## config.mk

```make
export PLATFORM = ihp-sg13g2
export DESIGN_NAME = layer_mac_array
export DESIGN_NICKNAME = d
export VERILOG_FILES = /design/src/rtl/layer_mac_array.sv
export SDC_FILE = /design/constraint.sdc
export NUM_CORES = 2
export LEC_CHECK = 0
export BUFFER_PORTS_ARGS = -buffer_cell sg13g2_buf_2
export CAP_MARGIN = 20
export CORE_MARGIN = 24
export CORE_UTILIZATION = 50
export DETAILED_ROUTE_END_ITERATION = 10
export HOLD_SLACK_MARGIN = 0.08
export PLACE_DENSITY = 0.69
export SYNTH_ARGS = -nofsm -noshare
export SYNTH_HDL_FRONTEND = slang
export SYNTH_SLANG_ARGS = --single-unit
```

## constraint.sdc

```tcl
create_clock -name clk -period 4.7 [get_ports clk]
set_clock_uncertainty 0.15 [all_clocks]
set_input_delay 0.235 -clock clk [delete_from_list [all_inputs] [get_ports clk]]
set_output_delay 0.235 -clock clk [all_outputs]
set_load 0.005 [all_outputs]
```

## src/rtl/layer_mac_array.sv

```systemverilog
// layer_mac_array: run-time configurable fully-connected layer engine.
//
// Computes y[i] = act(sat(sum_j W[i][j]*x[j] + b[i])) for i = 0..M-1 using
// P parallel MAC lanes. W and b arrive over a config stream, x over an input
// stream, and y leaves over an output stream. All three use valid/ready.
//
// Ports:
//   clk        in   clock, rising edge
//   reset      in   asynchronous active-low reset (release synchronised)
//   cfg_valid  in   config word valid
//   cfg_ready  out  config word accepted when cfg_valid && cfg_ready
//   cfg_data   in   W row-major (M*N words), then b (M words)
//   cfg_reload in   return to config load; honoured only before the first x word
//   s_valid    in   x word valid
//   s_ready    out  x word accepted when s_valid && s_ready
//   data_in    in   x[j], j ascending
//   m_valid    out  y word valid
//   m_ready    in   y word accepted when m_valid && m_ready
//   data_out   out  y[i], i ascending
//   ovf        out  current y saturated or wrapped
module layer_mac_array #(
   parameter int M       = 8,
   parameter int N       = 8,
   parameter int P       = 2,
   parameter int T       = 12,
   parameter int RELU_EN = 1,
   parameter int SAT_EN  = 1
) (
   input  logic         clk,
   input  logic         reset,
   input  logic         cfg_valid,
   output logic         cfg_ready,
   input  logic [T-1:0] cfg_data,
   input  logic         cfg_reload,
   input  logic         s_valid,
   output logic         s_ready,
   input  logic [T-1:0] data_in,
   output logic         m_valid,
   input  logic         m_ready,
   output logic [T-1:0] data_out,
   output logic         ovf
);

   localparam int KP = M / P;
   localparam int MI = (M > 1) ? $clog2(M) : 1;
   localparam int NI = (N > 1) ? $clog2(N) : 1;
   localparam int PI = (P > 1) ? $clog2(P) : 1;
   localparam int KI = (KP > 1) ? $clog2(KP) : 1;
   localparam int CI = $clog2(N + 2);
   localparam int PW = 2 * T;
   localparam int AW = 2 * T + $clog2(N) + 1;

   localparam logic [MI-1:0] ROW_LAST  = MI'(M - 1);
   localparam logic [NI-1:0] COL_LAST  = NI'(N - 1);
   localparam logic [PI-1:0] LANE_LAST = PI'(P - 1);
   localparam logic [KI-1:0] PASS_LAST = KI'(KP - 1);
   localparam logic [CI-1:0] CYC_NCOL  = CI'(N);
   localparam logic [CI-1:0] CYC_FIRST = CI'(2);
   localparam logic [CI-1:0] CYC_FIN   = CI'(N + 1);
   localparam logic signed [AW-1:0] SAT_MAX  = AW'((2 ** (T - 1)) - 1);
   localparam logic signed [AW-1:0] SAT_MIN  = AW'(-(2 ** (T - 1)));
   localparam logic signed [AW-1:0] ACC_ZERO = AW'(0);

   if ((M % P) != 0) begin : g_bad_lanes
      $error("layer_mac_array: M must be a multiple of P");
   end
   if ((P < 1) || (P > M)) begin : g_bad_p
      $error("layer_mac_array: P must lie in 1..M");
   end

   typedef enum logic [1:0] {
      LOAD_CFG = 2'd0,
      GET_X    = 2'd1,
      COMPUTE  = 2'd2,
      DRAIN    = 2'd3
   } state_e;

   // ---------------------------------------------------------------------
   // Declarations
   // ---------------------------------------------------------------------
   logic [1:0]  rst_sync_q;
   logic        rst_n_s;

   state_e      state_q;
   logic [MI-1:0] cfg_row_q;
   logic [NI-1:0] cfg_col_q;
   logic        cfg_bias_q;
   logic [NI-1:0] x_cnt_q;
   logic [KI-1:0] pass_q;
   logic [CI-1:0] cyc_q;

   logic signed [T-1:0] w_mem [M][N];
   logic signed [T-1:0] b_mem [M];
   logic signed [T-1:0] x_mem [N];

   logic signed [T-1:0]  x_rd_q;
   logic signed [T-1:0]  w_rd_q [P];
   logic signed [PW-1:0] prod_q [P];
   logic signed [AW-1:0] acc_q  [P];

   logic [T-1:0] buf_q     [P];
   logic         buf_ovf_q [P];
   logic [PI-1:0] out_idx_q;
   logic         m_valid_q;
   logic [T-1:0] data_out_q;
   logic         ovf_q;

   logic [MI-1:0] row_s [P];
   logic [NI-1:0] col_s;
   logic signed [AW-1:0] sum_s     [P];
   logic signed [AW-1:0] fin_raw_s [P];
   logic [T-1:0] fin_d     [P];
   logic         fin_ovf_d [P];

   logic cfg_fire_s;
   logic reload_s;
   logic s_fire_s;
   logic m_fire_s;
   logic out_last_s;
   logic run_s;
   logic fin_s;

   // Reset synchroniser: assertion reaches all state at once, release is clocked.
   always_ff @(posedge clk or negedge reset) begin
      if (!reset) begin
         rst_sync_q <= 2'b00;
      end else begin
         rst_sync_q <= {rst_sync_q[0], 1'b1};
      end
   end
   assign rst_n_s = rst_sync_q[1];

   // ---------------------------------------------------------------------
   // Handshakes and pass sequencing
   // ---------------------------------------------------------------------
   assign cfg_ready  = (state_q == LOAD_CFG);
   // A reload request at the start of a vector takes priority over data.
   assign reload_s   = (state_q == GET_X) && cfg_reload && (x_cnt_q == '0);
   assign s_ready    = (state_q == GET_X) && !(cfg_reload && (x_cnt_q == '0));
   assign cfg_fire_s = cfg_valid && cfg_ready;
   assign s_fire_s   = s_valid && s_ready;
   assign m_fire_s   = m_valid_q && m_ready;
   assign out_last_s = m_fire_s && (out_idx_q == LANE_LAST);
   // A pass may only begin once the previous pass's results have all left.
   assign run_s      = (state_q == COMPUTE) && !((cyc_q == '0) && m_valid_q);
   assign fin_s      = run_s && (cyc_q == CYC_FIN);

   // Main FSM: config load, x gather, compute passes, final drain.
   always_ff @(posedge clk or negedge rst_n_s) begin
      if (!rst_n_s) begin
         state_q    <= LOAD_CFG;
         cfg_row_q  <= '0;
         cfg_col_q  <= '0;
         cfg_bias_q <= 1'b0;
         x_cnt_q    <= '0;
         pass_q     <= '0;
         cyc_q      <= '0;
      end else begin
         case (state_q)
            LOAD_CFG: begin
               if (cfg_fire_s) begin
                  if (!cfg_bias_q) begin
                     if (cfg_col_q == COL_LAST) begin
                        cfg_col_q <= '0;
                        if (cfg_row_q == ROW_LAST) begin
                           cfg_row_q  <= '0;
                           cfg_bias_q <= 1'b1;
                        end else begin
                           cfg_row_q <= cfg_row_q + MI'(1);
                        end
                     end else begin
                        cfg_col_q <= cfg_col_q + NI'(1);
                     end
                  end else begin
                     if (cfg_row_q == ROW_LAST) begin
                        cfg_row_q  <= '0;
                        cfg_bias_q <= 1'b0;
                        state_q    <= GET_X;
                     end else begin
                        cfg_row_q <= cfg_row_q + MI'(1);
                     end
                  end
               end
            end
            GET_X: begin
               if (reload_s) begin
                  state_q <= LOAD_CFG;
               end else if (s_fire_s) begin
                  if (x_cnt_q == COL_LAST) begin
                     x_cnt_q <= '0;
                     pass_q  <= '0;
                     cyc_q   <= '0;
                     state_q <= COMPUTE;
                  end else begin
                     x_cnt_q <= x_cnt_q + NI'(1);
                  end
               end
            end
            COMPUTE: begin
               if (run_s) begin
                  if (cyc_q == CYC_FIN) begin
                     cyc_q <= '0;
                     if (pass_q == PASS_LAST) begin
                        pass_q  <= '0;
                        state_q <= DRAIN;
                     end else begin
                        pass_q <= pass_q + KI'(1);
                     end
                  end else begin
                     cyc_q <= cyc_q + CI'(1);
                  end
               end
            end
            DRAIN: begin
               if (out_last_s) begin
                  state_q <= GET_X;
               end
            end
            default: begin
               state_q <= LOAD_CFG;
            end
         endcase
      end
   end

   // Coefficient and input storage; written on accepted words, never reset.
   always_ff @(posedge clk) begin
      if (cfg_fire_s) begin
         if (cfg_bias_q) begin
            b_mem[cfg_row_q] <= cfg_data;
         end else begin
            w_mem[cfg_row_q][cfg_col_q] <= cfg_data;
         end
      end
      if (s_fire_s) begin
         x_mem[x_cnt_q] <= data_in;
      end
   end

   // ---------------------------------------------------------------------
   // Datapath: cycle c reads column c, product lands at c+2, finalise at N+1
   // ---------------------------------------------------------------------

   // Lane row/column selection and finalisation (bias, saturate/wrap, ReLU).
   always_comb begin
      if (cyc_q < CYC_NCOL) begin
         col_s = NI'(cyc_q);
      end else begin
         col_s = '0;
      end
      for (int l = 0; l < P; l++) begin
         row_s[l] = MI'(int'(pass_q) * P + l);
         // The first product of a pass starts a fresh sum.
         if (cyc_q == CYC_FIRST) begin
            sum_s[l] = ACC_ZERO + AW'(prod_q[l]);
         end else begin
            sum_s[l] = acc_q[l] + AW'(prod_q[l]);
         end
         fin_raw_s[l] = sum_s[l] + AW'(b_mem[row_s[l]]);
         // Out of T-bit range means clipped when saturating, and upper bits
         // that are not a sign extension when wrapping: the same condition.
         fin_ovf_d[l] = (fin_raw_s[l] > SAT_MAX) || (fin_raw_s[l] < SAT_MIN);
         if ((SAT_EN != 0) && (fin_raw_s[l] > SAT_MAX)) begin
            fin_d[l] = SAT_MAX[T-1:0];
         end else if ((SAT_EN != 0) && (fin_raw_s[l] < SAT_MIN)) begin
            fin_d[l] = SAT_MIN[T-1:0];
         end else begin
            fin_d[l] = fin_raw_s[l][T-1:0];
         end
         if ((RELU_EN != 0) && fin_d[l][T-1]) begin
            fin_d[l] = '0;
         end else begin
            fin_d[l] = fin_d[l];
         end
      end
   end

   // MAC pipeline: registered operand read, registered product, accumulate.
   always_ff @(posedge clk or negedge rst_n_s) begin
      if (!rst_n_s) begin
         x_rd_q <= '0;
         for (int l = 0; l < P; l++) begin
            w_rd_q[l] <= '0;
            prod_q[l] <= '0;
            acc_q[l]  <= '0;
         end
      end else if (run_s) begin
         x_rd_q <= x_mem[col_s];
         for (int l = 0; l < P; l++) begin
            w_rd_q[l] <= w_mem[row_s[l]][col_s];
            prod_q[l] <= PW'(w_rd_q[l]) * PW'(x_rd_q);
            if (cyc_q >= CYC_FIRST) begin
               acc_q[l] <= sum_s[l];
            end
         end
      end
   end

   // Output buffer and registered output port, held while stalled.
   always_ff @(posedge clk or negedge rst_n_s) begin
      if (!rst_n_s) begin
         m_valid_q  <= 1'b0;
         data_out_q <= '0;
         ovf_q      <= 1'b0;
         out_idx_q  <= '0;
         for (int l = 0; l < P; l++) begin
            buf_q[l]     <= '0;
            buf_ovf_q[l] <= 1'b0;
         end
      end else if (fin_s) begin
         // Lane 0 goes straight to the port so the first result is not delayed.
         m_valid_q  <= 1'b1;
         data_out_q <= fin_d[0];
         ovf_q      <= fin_ovf_d[0];
         out_idx_q  <= '0;
         for (int l = 0; l < P; l++) begin
            buf_q[l]     <= fin_d[l];
            buf_ovf_q[l] <= fin_ovf_d[l];
         end
      end else if (m_fire_s) begin
         if (out_idx_q == LANE_LAST) begin
            m_valid_q <= 1'b0;
            out_idx_q <= '0;
         end else begin
            out_idx_q  <= out_idx_q + PI'(1);
            data_out_q <= buf_q[out_idx_q + PI'(1)];
            ovf_q      <= buf_ovf_q[out_idx_q + PI'(1)];
         end
      end
   end

   assign m_valid  = m_valid_q;
   assign data_out = data_out_q;
   assign ovf      = ovf_q;

endmodule

```

==> Word level (Yosys, flattened, before mapping) <==
Memories as Yosys holds them, arrays and structs flattened. A register that Yosys moved wholly into a read port is not among the register bits.
Cells that the tools add are included.
Widths: inputs -> output; s select.
{ "classes": {"add_sub_neg": 11, "mul": 2, "order_cmp": 10, "n_eq_ne": 22, "muxes": 76, "bitwise_logic": 5, "reduce_logical": 34} }
{ "ops": {"columns": ["op", "n"], "rows": [
  ["$mux 12", 15],
  ["$mux 96", 1],
  ["$bmux 12 s3", 2],
  ["$add 28x12->28", 2],
  ["$add 28x24->28", 2],
  ["$gt 28x12->1 const B", 2],
  ["$lt 28x12->1 const B", 2],
  ["$mux 28", 2],
  ["$mul 12x12->24", 2],
  ["$demux 12 s3", 1],
  ["$mux 2", 16],
  ["$mux 1", 23],
  ["$mux 11", 2],
  ["$mux 4", 5],
  ["$mux 3", 6],
  ["$ne 2x1->1 const B", 7],
  ["$add 3x1->3 const B", 4],
  ["$logic_and 1x1->1", 12],
  ["$eq 3x3->1 const B", 3],
  ["$reduce_and 3->1", 3],
  ["$reduce_and 9->1", 1],
  ["$ge 4x4->1 const B", 2],
  ["$ne 2x2->1 const B", 4],
  ["$not 3->4", 2],
  ["other kinds (27)", 39]
]} }
{ "totals": {"reg_bits": 189, "ramBits": 960, "input_bits": 30, "elab_cells": 185, "memories": 3} }
{ "memory_table": {"columns": ["memory", "words", "width", "rd", "rd_ports_with_merged_regs", "wr", "line", "text"], "rows": [
  ["w_mem", 8, 96, 2, 0, 1, "92", "logic signed [T-1:0] w_mem [M][N];"],
  ["b_mem", 8, 12, 2, 0, 1, "93", "logic signed [T-1:0] b_mem [M];"],
  ["x_mem", 8, 12, 1, 1, 1, "94", "logic signed [T-1:0] x_mem [N];"]
]} }

==> Depth between registers and ports, before layout <==
{ "logic_depth": {"word_depth": 8, "depth_mapped": 35} }

==> Worst setup path before layout <==
No wires, ideal clock.
{ "synth_timing": {"kind": "reg2reg", "start": "reg acc_q[0] (netlist bit)", "end": "reg buf_q[7] (netlist bit)", "t_arrival_ps": 3591, "t_required_ps": 4431, "setup_slack_ps": 840, "stages_incl_launch_ff": 34, "n_path_buf": 10, "period_less_slack_ps": 3860, "cell_sequence": "dfrbpq_1 > buf_16 > a21o_2 > a221oi_1 > buf_4 > o21ai_1 > buf_4 > a21o_2 > nand3_1 > buf_8 > a22oi_1 > o21ai_1 > o21ai_1 > buf_4 > xnor2_1 > or3_1 > and2_2 > buf_8 > a221oi_1 > o21ai_1 > a221oi_1 > buf_4 > and2_2 > buf_8 > nand3_1 > nor2_2 > nand3_1 > nor3_2 > nand2b_2 > a221oi_1 > buf_4 > buf_16 > a21oi_2 > a21o_1"} }
{ "synth_via": {"elab_chain_cells": 7, "word_cells_on_any_way": 8, "classes_between": "2 x add/sub; 2 x order compare; 4 x mux"} }
{ "synth_lines": {"columns": ["item", "line", "text"], "rows": [
  ["from (decl)", "99", "logic signed [AW-1:0] acc_q [P];"],
  ["from (signal, indexed assignment)", "293", "acc_q[l] <= sum_s[l];"],
  ["$add 28x24->28 (*)", "257", "sum_s[l] = acc_q[l] + AW'(prod_q[l]);"],
  ["$mux 28 (*)", "254", "if (cyc_q == CYC_FIRST) begin"],
  ["$add 28x12->28 (*)", "259", "fin_raw_s[l] = sum_s[l] + AW'(b_mem[row_s[l]]);"],
  ["$lt 28x12->1", "265", "end else if ((SAT_EN != 0) && (fin_raw_s[l] < SAT_MIN)) begin"],
  ["$mux 12", "265", null],
  ["$mux 12 (*)", "263", "if ((SAT_EN != 0) && (fin_raw_s[l] > SAT_MAX)) begin"],
  ["$mux 11 (*)", "270", "if ((RELU_EN != 0) && fin_d[l][T-1]) begin"],
  ["to (signal, indexed assignment)", "317", "buf_q[l] <= fin_d[l];"],
  ["to (decl)", "101", "logic [T-1:0] buf_q [P];"]
]} }
Every way passes the cells marked *; elsewhere a longest branch is shown, timed or not.
A chain may end at the register's enable or synchronous reset.

==> Final worst setup path <==
{ "layout_timing": {"start": "reg x_rd_q[3], read port of x_mem", "end": "reg prod_q[47] (netlist bit)"} }
{ "layout_via": {"elab_chain_cells": 1} }
{ "layout_lines": {"columns": ["item", "line", "text"], "rows": [
  ["from (decl)", "96", "logic signed [T-1:0] x_rd_q;"],
  ["$mul 12x12->24", "291", "prod_q[l] <= PW'(w_rd_q[l]) * PW'(x_rd_q);"],
  ["to (signal, indexed assignment)", "291", null],
  ["to (decl)", "98", "logic signed [PW-1:0] prod_q [P];"]
]} }
No other way between the ends.

==> impl_metrics.ini <==
[worst_setup_path]
timing.rr.start = x_rd_q[3]
rr_worst_depth = 28
critPathCaptureType = register
required_ps = 4840
reg2reg_slack_ps = 360
start_kind = register
cpPeakStageDelay_ps = 240
critPathArrivalTime_ps = 4490
crit_slowest_cell = dfrbpq_1
crit_path_max_fanout = 8
r2r-end = prod_q[47]
critical_path_class = reg -> reg
path_common_cell = o21ai_1

[floorplan]
io_pins = 46
die_h_um = 561.1
nWellTaps = 0
initial_core_util = 0.5032
std_cell_rows = 135
die_w_um = 561.1
die_area_um2 = 314800
coreArea_um2 = 261600

[clocking]
clock_sinks = 1146
tritoncts = built
clock_latency_ps = 440
cts-root-buf = buf_16
cts_buffers = 193
clkSlewWorstSetupHoldPaths_ps = 30
clock_path_buffers = 4
cts_max_level = 5

[drt]
first_pass_iters = 5
routedWlPerCell_um = 30.34
ant_nets = 0
drt-initial-drc-count = 2795
route.detailed.drc = 0
vias = 52914
wl_um = 251400
vias_per_cell = 6.385

[finish]
nets = 8301
fillers = 13470
final_util = 0.5582
mostFrequentLayoutCells = dfrbpq_1 (1144), mux2_1 (1013), tiehi (961)
syn2layout_area_growth_pct = 10.95
drive_gt1_frac = 0.03922
post_layout_nonfiller_instances = 8287
antenna_cells = 0
layout_commonest_cell = dfrbpq_1

[worst_hold_path]
hp-start = prod_q[42]
hold_path_depth = 2
hold_end = prod_q[42]
hold_path.class = reg -> reg

[sta]
slew_headroom = 0.6491
rsz0062_at_grt = yes
hold_viol_final = 0
drv_fanout = 1
min_period_ps = 4344
max_freq_ghz = 0.2302
drv_slew = 0
fin_crit_sh = 0.9242
max_slew.worst_pin.slew_ps = 879.8
finalSetupViolCount = 0

[synth]
ys_types = 45
avgSynthCellArea_um2 = 18.10
ys.flop_type = dfrbpq_1
synthCells = 7273
yosysWarnings = 1
ys_seq_area_frac = 0.4265
ys_ff_latch = 1146
syn_area_um2 = 131600

[power]
p_leak_nw = 8151
power_mw = 44.44
peakVddDrop_mv = 20.25
power_density_nw_per_um2 = 304.3

[grt]
grt_overflow = 0
grt_pass1_vias = 53533
antenna_found_initial = 1
grt_max_degree = 17
track_usage = 0.1008
grt_pass1_wl_um = 382600

[job]
drv.max_cap_violation_count = 0

[placement]
portBuffers = 44
post-dp-hpwl_um = 196300
routabilityCongestion = 0.4653
placed_cells = 8007

[outcome]
status = finished, violations left
violations = max-fanout violations
## what timing repair did
item                       in CTS  in global routing
hold endpoints to repair      261                  3
resized for setup               0                 12
setup endpoints to repair       0                 25
hold buffers                   30                  2
setup buffers                   0                 37
## metrics by stage
stage | hold slack, ps | setup slack, ps | area, um^2 | setup TNS (ps)
after floorplan | 33.58 | 839.9 | 138600 | 0
after global placement | 35.01 | 320.5 | 135700 | 0
after detailed placement | 36.06 | 255.0 | 135700 | 0
after CTS | 80.29 | 275.1 | 145700 | 0
after global routing | 117.2 | -44.08 | 146000 | -73.96
final | 132.2 | 356.4 | 146000 | 0
## area by class of cell
type | count | area [um^2] | area share
inverters | 136 | 749.3 | 0.005131
repair buffers | 764 | 5968 | 0.04086
flip-flops and latches | 1146 | 56140 | 0.3845
multi-input cells | 5068 | 66660 | 0.4565
tie cells | 962 | 6982 | 0.04781
clock buffers | 210 | 9526 | 0.06523
clock inverters | 1 | 5.443 | 0.00003727
## Yosys cell counts, drive strengths merged (71+ instances only)
| library cell | number | share of area |
|---|---|---|
| or2 | 110 | 0.0076 |
| nor2 | 349 | 0.019 |
| inv | 136 | 0.0057 |
| mux2 | 1013 | 0.14 |
| a21oi | 313 | 0.022 |
| a22oi | 90 | 0.0074 |
| o21ai | 548 | 0.038 |
| nor3 | 87 | 0.0061 |
| nor2b | 71 | 0.0049 |
| xnor2 | 580 | 0.064 |
| mux4 | 274 | 0.079 |
| nand3 | 110 | 0.0076 |
| a21o | 89 | 0.0086 |
| nand2 | 747 | 0.041 |
| nand2b | 140 | 0.0097 |
| buf | 921 | 0.062 |
| dfrbpq | 1146 | 0.43 |
| and2 | 139 | 0.0096 |
| xor2 | 149 | 0.016 |
## how the worst max path moves through the flow
stage	to	startpoint	depth (start not counted)	slack, ps
floorplan	buf_q[7]	acc_q[0]	33	840
global placement	buf_q[0]	cyc_q[3]	24	320
detailed placement	prod_q[23]	w_rd_q[6]	26	260
CTS	prod_q[23]	w_rd_q[6]	26	280
global route	prod_q[23]	x_rd_q[4]	25	-40
finish	prod_q[47]	x_rd_q[3]	28	360
## power breakdown
group          internal [mW]  switching, mW
Sequential              17.4           1.35
Combinational           7.71           8.36
Clock                   6.50           3.13
Total                   31.6           12.8
## logic make-up (layout without fill, tap and decap cells)
logic type	Yosys count	count (layout)	share of synthesized area
buffers and inverters	1057	1111	0.06720
AO/OA/AOI/OAI	1099	1099	0.08238
other	2	962	0.0001103
AND/OR/NAND/NOR	1953	1953	0.1244
multiplexers	1287	1287	0.2190
flip-flops	1146	1146	0.4265
XOR/XNOR	729	729	0.08039
## worst max-delay path, delay by kind of cell, from the launching register on
kind	cells	cell delay, ps
buffers and inverters	5	850
AO/OA/AOI/OAI	12	1490
flip-flops	1	240
XOR/XNOR	4	680
AND/OR/NAND/NOR	7	810
## state kept, by name, indices dropped and copies added (netlist names), 2 cells and up
name and cells:
cfg_row_q 3, x_mem 96, cfg_col_q 3, acc_q 56, w_rd_q 24, rst_sync_q 2, x_cnt_q 3, data_out 11
x_rd_q 12, cyc_q 4, buf_q 11, state_q 2, prod_q 48, w_mem 768, pass_q 2, b_mem 96
## metal layers
metal	wire [um]	part of all wire	vias to the layer above	GRT usage
Metal1	-	-	27124	-
Metal2	132500	0.53	24539	0.2474
Metal3	109800	0.44	1239	0.1609
Metal4	9071	0.036	12	0.002927
Metal5	64	0.00025	-	0
Note: power is estimated with default switching activity, not from simulation.
